[src/rtl/digit_serial_adder.sv]
// rtl/digit_serial_adder.sv - digit-serial add/subtract unit, LSB digit first
//
// Purpose: adds or subtracts two WIDTH-bit operands DIGIT bits per clock.
//          Operands are captured on start, then the result digits stream out
//          on s_out one per cycle while s_valid is high. A one-cycle done
//          pulse marks the registered full result on sum/cout/ovf.
// Parameters:
//   WIDTH   operand/result width in bits (must be a multiple of DIGIT)
//   DIGIT   bits processed per cycle
// Ports:
//   clk      in   single clock, rising edge
//   reset    in   asynchronous active-low reset
//   start    in   begin an operation (honoured only when idle)
//   sub      in   0 = a+b, 1 = a-b; sampled with start
//   a, b     in   operands, sampled with start
//   busy     out  high while an operation is in progress (RUN or DONE)
//   s_out    out  current result digit (zero outside RUN)
//   s_valid  out  s_out is valid
//   done     out  one-cycle completion pulse
//   sum      out  full result, stable from done until the next accepted start
//   cout     out  final carry-out; for subtract 1 means no borrow
//   ovf      out  two's-complement signed overflow

module digit_serial_adder #(
    parameter int WIDTH = 8,
    parameter int DIGIT = 1
) (
    input  logic             clk,
    input  logic             reset,
    input  logic             start,
    input  logic             sub,
    input  logic [WIDTH-1:0] a,
    input  logic [WIDTH-1:0] b,
    output logic             busy,
    output logic [DIGIT-1:0] s_out,
    output logic             s_valid,
    output logic             done,
    output logic [WIDTH-1:0] sum,
    output logic             cout,
    output logic             ovf
);

    localparam int NDIG = WIDTH / DIGIT;
    // Keep the counter at least one bit wide so NDIG == 1 still elaborates.
    localparam int CW   = (NDIG > 1) ? $clog2(NDIG) : 1;

    typedef enum logic [1:0] {
        IDLE,
        RUN,
        DONE
    } state_t;

    state_t           state;
    state_t           state_nxt;
    logic [WIDTH-1:0] op_a;
    logic [WIDTH-1:0] op_b;
    logic             carry;
    logic [CW-1:0]    count;

    logic [DIGIT:0]         dsum;
    logic                   msb_cin;
    logic                   last_digit;
    logic [WIDTH+DIGIT-1:0] sum_shift;

    // Digit adder: low DIGIT bits are the result digit, top bit the carry-out.
    always_comb begin
        dsum = {1'b0, op_a[DIGIT-1:0]} + {1'b0, op_b[DIGIT-1:0]}
             + {{DIGIT{1'b0}}, carry};
    end

    // Carry into the digit's top bit, recovered from the sum bit itself:
    // s = a ^ b ^ cin, so cin = a ^ b ^ s. On the last digit this is the
    // carry into the word MSB, which gives overflow without a second adder.
    assign msb_cin    = op_a[DIGIT-1] ^ op_b[DIGIT-1] ^ dsum[DIGIT-1];
    assign last_digit = (count == CW'(NDIG - 1));

    // New digit enters at the MSB end, everything else moves down one digit.
    assign sum_shift  = {dsum[DIGIT-1:0], sum};

    always_comb begin
        state_nxt = state;
        case (state)
            IDLE:    if (start) state_nxt = RUN;
            RUN:     if (last_digit) state_nxt = DONE;
            DONE:    state_nxt = IDLE;
            default: state_nxt = IDLE;
        endcase
    end

    always_ff @(posedge clk or negedge reset) begin
        if (!reset) begin
            state <= IDLE;
        end else begin
            state <= state_nxt;
        end
    end

    always_ff @(posedge clk or negedge reset) begin
        if (!reset) begin
            op_a  <= '0;
            op_b  <= '0;
            carry <= 1'b0;
            count <= '0;
            sum   <= '0;
            cout  <= 1'b0;
            ovf   <= 1'b0;
        end else if (state == IDLE && start) begin
            // Subtract as a + ~b + 1: invert b here and seed the carry with 1.
            op_a  <= a;
            op_b  <= b ^ {WIDTH{sub}};
            carry <= sub;
            count <= '0;
        end else if (state == RUN) begin
            carry <= dsum[DIGIT];
            op_a  <= op_a >> DIGIT;
            op_b  <= op_b >> DIGIT;
            sum   <= sum_shift[WIDTH+DIGIT-1:DIGIT];
            count <= count + 1'b1;
            if (last_digit) begin
                cout <= dsum[DIGIT];
                ovf  <= msb_cin ^ dsum[DIGIT];
            end
        end
    end

    assign busy    = (state != IDLE);
    assign s_valid = (state == RUN);
    assign done    = (state == DONE);
    assign s_out   = (state == RUN) ? dsum[DIGIT-1:0] : '0;

endmodule
[config.mk]
export PLATFORM = asap7
export DESIGN_NAME = digit_serial_adder
export DESIGN_NICKNAME = d
export VERILOG_FILES = /design/src/rtl/digit_serial_adder.sv
export SDC_FILE = /design/constraint.sdc
export NUM_CORES = 1
export LEC_CHECK = 0
export BUFFER_PORTS_ARGS = -buffer_cell BUFx2_ASAP7_75t_R
export CAP_MARGIN = 25
export CORE_MARGIN = 1.5
export CORE_UTILIZATION = 42
export CORNER = TC
export DETAILED_ROUTE_END_ITERATION = 12
export HOLD_SLACK_MARGIN = 8.0
export PLACE_DENSITY = 0.64
export SETUP_SLACK_MARGIN = 15.0
export SYNTH_ARGS = -nofsm -noshare
export SYNTH_HDL_FRONTEND = slang
export SYNTH_SLANG_ARGS = --single-unit
[constraint.sdc]
# times in ps, capacitances in fF
create_clock -name clk -period 570 [get_ports clk]
set_input_delay 57 -clock clk [delete_from_list [all_inputs] [get_ports clk]]
set_output_delay 57 -clock clk [all_outputs]
set_load 3 [all_outputs]
======== Word-level counts from Yosys, hierarchy flattened ========
Index checks and enable logic that the tools add are counted.
operators by class
  eq/ne operators ......................... 5
  add/subtract/negate cells ............... 3
  reductions and logical operators ........ 7
  bitwise gates (word level) .............. 5
  mux-type cells .......................... 12
operator list
  operator                                               number
  2-to-1 mux 8 bit                                       4
  bitwise XOR 8 bit                                      1
  2-to-1 mux 3 bit                                       2
  2-to-1 mux 2 bit                                       2
  one-hot mux 2 bit (2 select lines)                     1
  AND reduction 2 bit                                    2
  nonzero test 2 bit                                     2
  adder 3 x 1 -> 3 bit, second input constant            1
  == test 3 bit, second input constant                   1
  2-to-1 mux 1 bit                                       3
  AND reduction 3 bit                                    1
  bitwise XOR 1 bit                                      3
  adder 1 x 1 -> 2 bit                                   1
  adder 2 x 1 -> 2 bit                                   1
  == test 2 x 1 -> 1 bit, second input constant          1
  == test 2 bit, second input constant                   1
  logical NOT 2 bit                                      1
  inequality test 2 x 1 -> 1 bit, second input constant  1
  inequality test 2 bit, second input constant           1
  logical AND 1 bit                                      1
  inverter 1 bit                                         1
word-level totals
  input port bits ......................... 20
  logic and storage cells ................. 40
  output and inout port bits .............. 14
  register bits after elaboration ......... 32

======== Logic depth before layout (Yosys ltp) ========
Gate-level depths: netlist (run 1).
  depth after elaboration ................. 4
  mapped depth ............................ 6
  mapped depth without buffers ............ 5

======== Least setup slack after synthesis (run 1) ========
OpenSTA, ideal clock, no wires.
  path type ............................... register to output
  from .................................... reg carry
  to ...................................... out s_out
  setup slack ............................. 337.2 ps
  data required time ...................... 513.0 ps
  arrival ................................. 175.8 ps
  cell stages (with the launch flop) ...... 4
  buffers on the path ..................... 0
  cell sequence ........................... DFFASRHQNx1 -> INVx1 -> FAx1 -> NOR2x1
between the ends
  longest elaborated chain between the ends .. 2
ends and longest elaborated chain
  what                    RTL line  RTL
  start, declared         57        logic carry;
  start signal, assigned  111       carry <= sub;
  start signal, assigned  114       carry <= dsum[DIGIT];
  adder 2 x 1 -> 2 bit    68        + {{DIGIT{1'b0}}, carry};
  2-to-1 mux 1 bit        129       assign s_out = (state == RUN) ? dsum[DIGIT-1:0] : '0;
  end, declared           35        output logic [DIGIT-1:0] s_out,
No other way between the ends.

======== Worst setup path after layout (run 1) ========
  from .................................... reg state[0]
  to ...................................... out s_valid
between the ends
  longest elaborated chain between the ends .. 1
ends and longest elaborated chain
  what                    RTL line  RTL
  start, declared         53        state_t state;
  start signal, assigned  94        state <= state_nxt;
  == test 2 x 1 -> 1 bit  127       assign s_valid = (state == RUN);
  end, declared           36        output logic s_valid,
No other way between the ends.

==> impl_metrics.sql, run 1 <==
INSERT INTO impl_metrics (metric_group, metric, value, unit) VALUES
('outcome', 'outcome', 'completed', ''),
('worst_setup_path', 'cpPeakStageDelay', '106', 'ps'),
('yosys', 'syn_inst', '170', ''),
('clocking', 'clk_latency', '50', 'ps'),
('worst_setup_path', 'crit_path_frequent_cell', 'INVx4_ASAP7_75t_R', ''),
('worst_setup_path', 'path_class', 'reg2out', ''),
('worst_setup_path', 'crit_chain', 'INVx4, NAND2x2, INVx4, BUFx2', ''),
('yosys', 'synth.cell_area', '25.7', 'sq um'),
('pwr', 'power.net_switching', '0.138', 'mW'),
('layout', 'layout.cells.most_common_list', 'BUFx2_ASAP7_75t_R, DFFASRHQNx1_ASAP7_75t_R, TIEHIx1_ASAP7_75t_R', ''),
('pwr', 'fin_total_pwr', '0.354', 'mW'),
('timing', 'max_slew.worst_pin.slew', '137', 'ps'),
('yosys', 'yosysWarnings', '1', ''),
('floorplanning', 'coreArea', '58.8', 'sq um'),
('timing', 'finalHoldViolCount', '0', ''),
('worst_setup_path', 'total_buffers_and_inverters_traversed_by_the_critical_path', '3', ''),
('job', 'drv_cap', '0', ''),
('layout', 'area_delta_synth_final', '16.3', '%'),
('detailed_routing', 'num_vias', '1662', ''),
('yosys', 'yosysSeqAreaShare', '47.1', '%'),
('pwr', 'part_of_the_power_in_combinational_logic', '54.0', '%'),
('clocking', 'cts.htree.levels', '2', ''),
('worst_setup_path', 'critPathTopFamily', 'flip-flops', ''),
('floorplanning', 'start_util', '43.8', '%'),
('clocking', 'cts.reportedPaths.clkPinSlew', '28', 'ps'),
('yosys', 'biggest_area_consumer_among_synthesized_cells', 'DFFASRHQNx1_ASAP7_75t_R', ''),
('detailed_routing', 'vias_per_cell', '5.83', ''),
('timing', 'tns', '0', 'ps'),
('timing', 'final_cycle_share', '66.7', '%'),
('pwr', 'vdd_drop_max', '2.26', 'mV'),
('yosys', 'post_synth_num_cell_types', '25', ''),
('pwr', 'power.density_cell_area', '11800', 'mW/mm^2'),
('hold_path', 'worstHoldPathType', 'in2reg', ''),
('layout', 'diodes', '0', ''),
('clocking', 'cts_setup_buffers', '0', ''),
('clocking', 'tritoncts_clock_tree', 'done', ''),
('worst_setup_path', 'worst-path-max-fanout', '22', ''),
('yosys', 'synth_seq_cells', '32', ''),
('global_routing', 'grt_use_total', '5.00', '%'),
('worst_setup_path', 'cp_data_required_time', '513', 'ps'),
('clocking', 'root_buf_cell', 'BUFx2_ASAP7_75t_R', ''),
('detailed_routing', 'antenna_violation_net_count_after_detailed_routing', '0', ''),
('floorplanning', 'ios', '34', ''),
('floorplanning', 'die_x', '10.8', 'microns'),
('detailed_routing', 'drtPass1Iterations', '2', ''),
('timing', 'fin_skew', '4.00', 'ps'),
('detailed_routing', 'post_drt_wl_per_cell', '1.55', 'microns'),
('pwr', 'part_of_the_power_in_the_clock_network', '8.1', '%'),
('floorplanning', 'fp.dieH', '10.8', 'microns'),
('pwr', 'power.sequential.fraction', '37.9', '%'),
('timing', 'slew_violations', '0', ''),
('timing', 'fmaxAchievable', '2.63', 'GHz'),
('worst_setup_path', 'cp.arrival', '323', 'ps'),
('pwr', 'p_sw_share', '39.1', '%'),
('global_routing', 'grt.overflow.total', '0', ''),
('timing', 'finalSetupViolCount', '0', ''),
('layout', 'final_layout_size_suffix_gt1_share', '34.9', '%'),
('worst_setup_path', 'critPathLaunchType', 'flop', ''),
('global_routing', 'grt_max_degree', '33', ''),
('timing', 'timing.max_slew.rel_slack', '57.1', '%'),
('clocking', 'cts.sinks', '32', ''),
('yosys', 'synth_top_area_share', '47.1', '%'),
('timing', 'rsz0062_at_grt', 'false', ''),
('detailed_routing', 'wl', '442', 'microns'),
('pwr', 'p_leak', '18.6', 'nW'),
('clocking', 'cts_inserted_buffers', '5', ''),
('yosys', 'synth.area.top_cells', 'DFFASRHQNx1_ASAP7_75t_R, XNOR2x2_ASAP7_75t_R, AO21x1_ASAP7_75t_R', ''),
('worst_setup_path', 'cp-end-kind', 'primary output', ''),
('clocking', 'max-clock-path-buffers', '2', ''),
('timing', 'min_period', '380', 'ps'),
('layout', 'most_common_cell_after_layout_fill_and_taps_aside', 'BUFx2_ASAP7_75t_R', '');
area by class of cell:
| class | count | area, sq um |
|---|---|---|
| fillers | 338 | 28.9 |
| tie cells | 32 | 1.40 |
| flip-flops and latches | 32 | 12.1 |
| inverters | 29 | 1.43 |
| well taps | 56 | 1.63 |
| repair buffers | 33 | 2.41 |
| clock buffers | 5 | 0.365 |
| multi-input cells | 98 | 10.6 |
flip-flops by register name (all words and copies together), names as in the netlist:
register,flops
state,2
carry,1
op_b,8
op_a,8
count,3
ovf,1
sum,8
cout,1
kinds of logic after synthesis:
kind of cell | Yosys count | share of synthesized area, %
AOI/OAI and AO/OA | 45 | 19.3
xor gates and xnor gates | 9 | 5.61
adders and majority gates | 1 | 0.793
buffers and inverters | 39 | 11.7
DFF | 32 | 47.1
other | 1 | 0.170
and+or+nand+nor | 43 | 15.4
synthesized netlist by cell type:
cell type,number
AND3x1_ASAP7_75t_R,13
DFFASRHQNx1_ASAP7_75t_R,32
OR3x1_ASAP7_75t_R,11
BUFx6f_ASAP7_75t_R,3
NOR2x1_ASAP7_75t_R,9
INVx4_ASAP7_75t_R,2
BUFx2_ASAP7_75t_R,2
AOI21x1_ASAP7_75t_R,10
OA21x2_ASAP7_75t_R,12
XNOR2x2_ASAP7_75t_R,8
BUFx3_ASAP7_75t_R,1
OA222x2_ASAP7_75t_R,5
INVx1_ASAP7_75t_R,22
TIEHIx1_ASAP7_75t_R,1
INVx2_ASAP7_75t_R,5
BUFx12f_ASAP7_75t_R,3
NAND2x2_ASAP7_75t_R,2
BUFx4f_ASAP7_75t_R,1
XOR2x2_ASAP7_75t_R,1
NAND2x1_ASAP7_75t_R,1
OR2x6_ASAP7_75t_R,1
AO21x1_ASAP7_75t_R,14
OAI21x1_ASAP7_75t_R,4
AND2x2_ASAP7_75t_R,6
FAx1_ASAP7_75t_R,1
power by group through the flow:
| stage | combinational (mW) | sequential (mW) | clock (mW) |
|---|---|---|---|
| 5_1_grt | 0.202 | 0.136 | 0.0307 |
| 4_1_cts | 0.193 | 0.134 | 0.0291 |
| 3_5_place_dp | 0.193 | 0.136 | 0 |
| 3_3_place_gp | 0.191 | 0.136 | 0 |
| 2_1_floorplan | 0.183 | 0.130 | 0 |
| 6_report | 0.191 | 0.134 | 0.0286 |
metal layers:
layer  global-route usage (%)  wire length [microns]
M2                       11.2                    176
M3                       9.01                    204
M4                       2.29                     39
M5                       2.19                     21
M6                          0                      0
M7                          0                      0
per-stage QoR:
step | cell area [sq um] | utilization (%) | setup slack [ps] | cells
6_report | 29.9 | 50.9 | 190 | 285
5_1_grt | 29.9 | 50.9 | 173 | 285
4_1_cts | 29.9 | 50.9 | 191 | 285
3_5_place_dp | 29.6 | 50.3 | 250 | 280
3_3_place_gp | 29.6 | 50.3 | 254 | 280
2_1_floorplan | 27.1 | - | 337 | 201
tightest hold or removal path: stages:
cell                 delay (ps)
BUFx2_ASAP7_75t_R            15
NOR2x1_ASAP7_75t_R           10
AOI21x1_ASAP7_75t_R           8
final timing paths:
check	from	to	slack [ps]	cells after the start
setup / recovery	state[0]	s_valid	190	4
hold / removal	a[6]	op_a[6]	24	3
setup reg to reg	state[0]	op_b[7]	267	5
hold reg to reg	op_b[5]	op_b[4]	70	2
max in group asynchronous	reset	count[1]	512	1
min in group asynchronous	reset	op_b[0]	28	1
(Power assumes the default switching activity.)
==> run 2: changes to the inputs <==
Clock period 570 ps to 391 ps, I/O delays scaled along.
==> impl_metrics.sql, run 2 (synthesis results as in run 1) <==
INSERT INTO impl_metrics (metric_group, metric, value, unit) VALUES
('hold_path', 'worstHoldPathType', 'in2async', ''),
('timing', 'fmaxAchievable', '3.01', 'GHz'),
('layout', 'most_common_cell_after_layout_fill_and_taps_aside', 'BUFx2_ASAP7_75t_R', ''),
('pwr', 'vdd_drop_max', '3.25', 'mV'),
('worst_setup_path', 'crit-reg2reg-launch', 'state[0]', ''),
('layout', 'final_util', '52.8', '%'),
('detailed_routing', 'num_vias', '1707', ''),
('worst_setup_path', 'worst-r2r-cell-count', '6', ''),
('clocking', 'clk_latency', '50', 'ps'),
('global_routing', 'wire_length_of_the_first_global_routing_pass', '727', 'microns'),
('placed_design', 'preCtsSetupSlack', '88.1', 'ps'),
('timing', 'tns', '0', 'ps'),
('worst_setup_path', 'path_class', 'reg2out', ''),
('timing', 'final_cycle_share', '84.9', '%'),
('layout', 'final_layout_size_suffix_gt1_share', '38.2', '%'),
('clocking', 'tritoncts_clock_tree', 'done', ''),
('layout', 'top_regs', 'op_a x8, op_b x8, sum x8', ''),
('floorplanning', 'die_x', '10.8', 'microns'),
('timing', 'min_period', '332', 'ps'),
('detailed_routing', 'drtIter0Drc', '66', ''),
('global_routing', 'grt_max_degree', '33', ''),
('clocking', 'cts_inserted_buffers', '5', ''),
('pwr', 'fin_total_pwr', '0.537', 'mW'),
('clocking', 'cts.sinks', '32', ''),
('detailed_routing', 'drc_markers', '0', ''),
('layout', 'final.fill_count', '337', ''),
('clocking', 'root_buf_cell', 'BUFx2_ASAP7_75t_R', ''),
('timing', 'fin_skew', '4.53', 'ps'),
('timing', 'slew_violations', '0', ''),
('floorplanning', 'rows', '28', ''),
('worst_setup_path', 'r2r-end', 'op_b[7]', ''),
('global_routing', 'grt.overflow.total', '0', ''),
('detailed_routing', 'wl', '433', 'microns'),
('detailed_routing', 'm2Wirelength', '175', 'microns'),
('clocking', 'cts-resized-gates', '0', ''),
('timing', 'rsz0062_at_grt', 'false', ''),
('detailed_routing', 'drtPass1Iterations', '2', ''),
('pwr', 'p_leak', '19.9', 'nW'),
('timing', 'setup_slack', '59.1', 'ps'),
('placed_design', 'place_congestion', '0.506', ''),
('detailed_routing', 'wl_m3', '201', 'microns'),
('clocking', 'max-clock-path-buffers', '2', ''),
('outcome', 'outcome', 'completed', ''),
('worst_setup_path', 'regToRegSetupSlack', '116', 'ps'),
('floorplanning', 'start_util', '43.8', '%'),
('floorplanning', 'coreArea', '58.8', 'sq um'),
('timing', 'timing.max_slew.rel_slack', '56.2', '%'),
('placed_design', 'detailedPlacementHpwl', '318', 'microns'),
('detailed_routing', 'wl_m4', '32', 'microns'),
('placed_design', 'detailed_place.area', '29.7', 'sq um'),
('detailed_routing', 'vias_per_cell', '5.75', ''),
('timing', 'max_slew.worst_pin.slew', '140', 'ps'),
('pwr', 'power.density_cell_area', '17300', 'mW/mm^2'),
('clocking', 'cts.reportedPaths.clkPinSlew', '30', 'ps'),
('detailed_routing', 'antenna_violation_net_count_after_detailed_routing', '0', ''),
('worst_setup_path', 'cp_data_required_time', '352', 'ps'),
('timing', 'finalSetupViolCount', '0', ''),
('layout', 'finalInstanceArea', '31.0', 'sq um'),
('global_routing', 'vias_in_the_first_global_route', '1651', ''),
('detailed_routing', 'post_drt_wl_per_cell', '1.46', 'microns'),
('layout', 'diodes', '0', ''),
('placed_design', 'io_buffers', '33', ''),
('job', 'drv_cap', '0', ''),
('worst_setup_path', 'cp-end-kind', 'primary output', ''),
('layout', 'layout.cells.most_common_list', 'BUFx2_ASAP7_75t_R, DFFASRHQNx1_ASAP7_75t_R, TIEHIx1_ASAP7_75t_R', ''),
('worst_setup_path', 'crit_path_start', 'state[0]', ''),
('floorplanning', 'ios', '34', ''),
('worst_setup_path', 'critPathLaunchType', 'flop', ''),
('worst_setup_path', 'cp.arrival', '293', 'ps'),
('floorplanning', 'fp.dieH', '10.8', 'microns'),
('layout', 'area_delta_synth_final', '20.4', '%'),
('layout', 'nNetsFinal', '261', ''),
('worst_setup_path', 'worst-path-max-fanout', '22', ''),
('floorplanning', 'dieArea', '117', 'sq um'),
('clocking', 'cts.htree.levels', '2', ''),
('global_routing', 'grt_use_total', '4.99', '%'),
('timing', 'finalHoldViolCount', '0', '');
## run 2: changes by cell type in the layout (fill, tap and decap cells not counted)
cell                change
BUFx3_ASAP7_75t_R       +2
BUFx8_ASAP7_75t_R       +1
BUFx2_ASAP7_75t_R       +8
BUFx6f_ASAP7_75t_R      +1
## run 2: power by group
group / leakage (nW) / total, mW / internal [mW] / switching [mW]
Combinational: 13.5 / 0.291 / 0.142 / 0.149
Sequential: 5.73 / 0.188 / 0.164 / 0.0248
Clock: 0.716 / 0.0576 / 0.0265 / 0.0311
## run 2: through the flow
step / hold WS [ps] / cells
2_1_floorplan: 17.9 / 201
3_3_place_gp: 63.1 / 281
3_5_place_dp: 63.4 / 281
4_1_cts: 9.59 / 295
5_1_grt: 11.5 / 297
6_report: 9.13 / 297
## run 2: how the worst max path moves through the flow
stage              end  cells past startpoint
2_1_floorplan  op_a[0]                      5
3_3_place_gp   op_b[7]                      5
3_5_place_dp   op_b[7]                      5
4_1_cts        s_valid                      4
5_1_grt        s_valid                      5
6_report       s_valid                      5
## run 2: final cells by class
cell class,instances,area (sq um),share of cell area [%]
inverters,29,1.43,4.61
tie cells,32,1.40,4.51
clock buffers,8,0.685,2.21
well taps,56,1.63,5.27
repair buffers,42,3.16,10.2
multi-input cells,98,10.6,34.1
flip-flops and latches,32,12.1,39.1
## run 2: worst max-delay path, cell delays in order, from the launching register on
cell and delay [ps]:
DFFASRHQNx1_ASAP7_75t_R 69, BUFx6f_ASAP7_75t_R 27, INVx4_ASAP7_75t_R 15, NAND2x2_ASAP7_75t_R 50, INVx4_ASAP7_75t_R 35, BUFx2_ASAP7_75t_R 35
## run 2: metal layers
metal / GRT usage [%] / vias up / share of wire, %
M5: 2.37 / 0 / 5.3
M2: 10.9 / 943 / 40
M6: 0 / 0 / 0
M4: 2.01 / 19 / 7.4
M3: 9.25 / 86 / 46
M1: - / 659 / -
M7: 0 / - / 0
## run 2: what timing repair did
item	CTS	global route
setup buffers	0	2
endpoints found under the hold margin	6	0
hold buffers	6	0
endpoints found under the setup margin	0	1
==> run 3: changes to the inputs <==
Settings changed: ABC_AREA from default to 1, PLACE_DENSITY 0.64 to 0.63.
Clock period 391 ps to 325 ps, I/O delays scaled along.
==> impl_metrics.sql, run 3 <==
INSERT INTO impl_metrics (metric_group, metric, value, unit) VALUES
('outcome', 'outcome', 'completed', ''),
('yosys', 'synth_seq_cells', '32', ''),
('pwr', 'power.net_switching', '0.309', 'mW'),
('clocking', 'tritoncts_clock_tree', 'done', ''),
('layout', 'most_common_cell_after_layout_fill_and_taps_aside', 'BUFx2_ASAP7_75t_R', ''),
('worst_setup_path', 'critPathLaunchType', 'flop', ''),
('worst_setup_path', 'cp-end-kind', 'primary output', ''),
('yosys', 'synth_top_area_share', '41.4', '%'),
('clocking', 'max-clock-path-buffers', '2', ''),
('pwr', 'power.density_cell_area', '19200', 'mW/mm^2'),
('hold_path', 'worst_hold_startpoint', 'a[6]', ''),
('detailed_routing', 'vias_per_cell', '5.30', ''),
('layout', 'multi_input_comb_area', '14.0', 'sq um'),
('yosys', 'postSynth.topFlopCell', 'DFFASRHQNx1_ASAP7_75t_R', ''),
('layout', 'top_regs', 'op_a x8, op_b x8, sum x8', ''),
('yosys', 'synth.avg_cell_area', '0.144', 'sq um'),
('layout', 'nNetsFinal', '300', ''),
('timing', 'slew_violations', '0', ''),
('clocking', 'clk_latency', '51', 'ps'),
('placed_design', 'detailed_place.area', '33.7', 'sq um'),
('layout', 'area_delta_synth_final', '20.3', '%'),
('hold_path', 'worstHoldPathType', 'in2reg', ''),
('worst_setup_path', 'regToRegSetupSlack', '73', 'ps'),
('worst_setup_path', 'worst-r2r-cell-count', '6', ''),
('pwr', 'part_of_the_power_in_the_clock_network', '11.6', '%'),
('timing', 'finalHoldViolCount', '0', ''),
('yosys', 'post_synth_num_cell_types', '24', ''),
('clocking', 'cts.sinks', '32', ''),
('worst_setup_path', 'cp_data_required_time', '293', 'ps'),
('worst_setup_path', 'crit_path_start', 'carry', ''),
('pwr', 'cell_internal_pwr', '0.367', 'mW'),
('pwr', 'p_sw_share', '45.7', '%'),
('timing', 'timing.max_slew.rel_slack', '53.7', '%'),
('detailed_routing', 'post_drt_wl_per_cell', '1.47', 'microns'),
('clocking', 'cts.htree.levels', '2', ''),
('yosys', 'post_synth_top_cells', 'DFFASRHQNx1_ASAP7_75t_R, NOR2x1_ASAP7_75t_R, NAND2x1_ASAP7_75t_R', ''),
('timing', 'worst_hold_slack', '14.1', 'ps'),
('yosys', 'post_synth_xor_area_fraction', '4.93', '%'),
('global_routing', 'vias_in_the_first_global_route', '1907', ''),
('hold_path', 'worstHoldEndpoint', 'op_a[6]', ''),
('yosys', 'synth_comb_area_leader', 'simple AND/OR/NAND/NOR gates', ''),
('yosys', 'async_set_or_reset_register_ratio_after_synthesis', '100', '%'),
('clocking', 'cts_inserted_buffers', '5', ''),
('pwr', 'part_of_the_power_in_combinational_logic', '54.9', '%'),
('yosys', 'syn_inst', '204', ''),
('timing', 'rsz0062_at_grt', 'false', ''),
('yosys', 'yosysSeqAreaShare', '41.4', '%'),
('global_routing', 'grt.overflow.total', '0', ''),
('timing', 'final_cycle_share', '90.4', '%'),
('floorplanning', 'fp.dieH', '11.4', 'microns'),
('floorplanning', 'rows', '30', ''),
('layout', 'final_layout_size_suffix_gt1_share', '26.1', '%'),
('clocking', 'root_buf_cell', 'BUFx2_ASAP7_75t_R', ''),
('layout', 'final.fill_count', '399', ''),
('pwr', 'p_leak', '21.2', 'nW'),
('worst_setup_path', 'crit-reg2reg-launch', 'state[1]', ''),
('detailed_routing', 'drc_markers', '0', ''),
('global_routing', 'grt_use_total', '5.19', '%'),
('placed_design', 'place_congestion', '0.489', ''),
('detailed_routing', 'wl', '501', 'microns'),
('floorplanning', 'coreArea', '67.4', 'sq um'),
('global_routing', 'grt_max_degree', '33', ''),
('yosys', 'synth.cell_area', '29.3', 'sq um'),
('floorplanning', 'start_util', '43.5', '%'),
('worst_setup_path', 'worst-path-max-fanout', '3', ''),
('layout', 'reg_area', '12.1', 'sq um'),
('placed_design', 'detailedPlacementHpwl', '374', 'microns'),
('timing', 'tns', '0', 'ps'),
('detailed_routing', 'num_vias', '1803', ''),
('hold_path', 'timing.hold.worst_path_depth', '4', ''),
('yosys', 'biggest_area_consumer_among_synthesized_cells', 'DFFASRHQNx1_ASAP7_75t_R', ''),
('detailed_routing', 'drtPass1Iterations', '2', ''),
('yosys', 'yosysWarnings', '1', ''),
('worst_setup_path', 'cp.arrival', '261', 'ps'),
('timing', 'min_period', '294', 'ps'),
('floorplanning', 'die_x', '11.4', 'microns'),
('job', 'drv_cap', '0', ''),
('pwr', 'vdd_drop_max', '3.81', 'mV'),
('floorplanning', 'ios', '34', ''),
('yosys', 'synth_simple_gate_area_share', '30.8', '%'),
('detailed_routing', 'antenna_violation_net_count_after_detailed_routing', '0', ''),
('worst_setup_path', 'path_class', 'reg2out', ''),
('clocking', 'cts.reportedPaths.clkPinSlew', '32', 'ps'),
('pwr', 'power.sequential.fraction', '33.5', '%'),
('floorplanning', 'dieArea', '129', 'sq um'),
('yosys', 'synth.area.top_cells', 'DFFASRHQNx1_ASAP7_75t_R, NOR2x1_ASAP7_75t_R, NAND2x1_ASAP7_75t_R', ''),
('layout', 'finalInstanceArea', '35.3', 'sq um'),
('worst_setup_path', 'r2r-end', 'op_b[4]', ''),
('timing', 'max_slew.worst_pin.slew', '148', 'ps'),
('layout', 'layout.cells.most_common_list', 'BUFx2_ASAP7_75t_R, NOR2x1_ASAP7_75t_R, DFFASRHQNx1_ASAP7_75t_R, TIEHIx1_ASAP7_75t_R, NAND2x1_ASAP7_75t_R', ''),
('layout', 'diodes', '0', ''),
('placed_design', 'io_buffers', '33', ''),
('yosys', 'synth_compound_area_share', '11.4', '%'),
('detailed_routing', 'drtIter0Drc', '49', ''),
('timing', 'fin_skew', '4.18', 'ps'),
('timing', 'finalSetupViolCount', '0', ''),
('yosys', 'yosys.area_share.adder', '0.697', '%'),
('timing', 'fmaxAchievable', '3.41', 'GHz'),
('global_routing', 'wire_length_of_the_first_global_routing_pass', '853', 'microns');
## run 3: final cells by class
cell class,count,area share (%)
clock inverter,1,0.207
multi-input combinational,127,39.7
tap,60,4.96
tie,32,3.97
inverter,33,4.34
sequential,32,34.4
timing repair buffer,48,10.3
clock buffer,7,2.03
## run 3: worst max path at each step
stage / end / slack (ps)
3_3_place_gp: op_b[2] / 67
5_1_grt: s_out / 19
3_5_place_dp: op_b[2] / 62
2_1_floorplan: count[1] / 115
4_1_cts: s_valid / 23
6_report: s_out / 31
## run 3: logic make-up after synthesis
kind of cell | count (synthesis)
AOI/OAI and AO/OA | 31
other | 1
xor gates and xnor gates | 9
adders and majority gates | 1
DFF | 32
buffers and inverters | 44
and+or+nand+nor | 86
## run 3: metrics by stage
stage / power, mW / instances / util [%] / setup slack (ps)
after floorplan: 0.563 / 235 / - / 115
after global placement: 0.598 / 322 / 50.1 / 66.8
after detailed placement: 0.603 / 322 / 50.1 / 62.1
after CTS: 0.682 / 339 / 52.2 / 22.5
after global routing: 0.708 / 340 / 52.3 / 18.7
final: 0.675 / 340 / 52.3 / 31.3
## run 3: power groups by stage
stage	registers [mW]	logic [mW]	clock network, mW
after floorplan	0.223	0.339	0
after global placement	0.232	0.366	0
after detailed placement	0.233	0.370	0
after CTS	0.229	0.373	0.0797
after global routing	0.231	0.394	0.0830
final	0.227	0.370	0.0784
## run 3: timing repair
| action | 4_1_cts | 5_1_grt |
|---|---|---|
| endpoints found under the hold margin | 40 | 0 |
| hold buffers | 9 | 0 |
| setup endpoints to repair | 0 | 1 |
| resized for setup | 0 | 0 |
| setup buffers | 0 | 1 |
## run 3: layer usage
layer | GRT usage, % | wire length [microns] | vias to the layer above
M7 | 0 | 0 | -
M6 | 0 | 0 | 0
M5 | 1.74 | 19 | 0
M4 | 2.10 | 35 | 17
M3 | 10.4 | 237 | 56
M2 | 11.2 | 208 | 998
M1 | - | - | 732
## run 3: worst max-delay path: stages, from the launching register on
cell                     delay [ps]
DFFASRHQNx1_ASAP7_75t_R          68
INVx1_ASAP7_75t_R                24
FAx1_ASAP7_75t_R                 67
NOR2x1_ASAP7_75t_R               23
BUFx2_ASAP7_75t_R                29
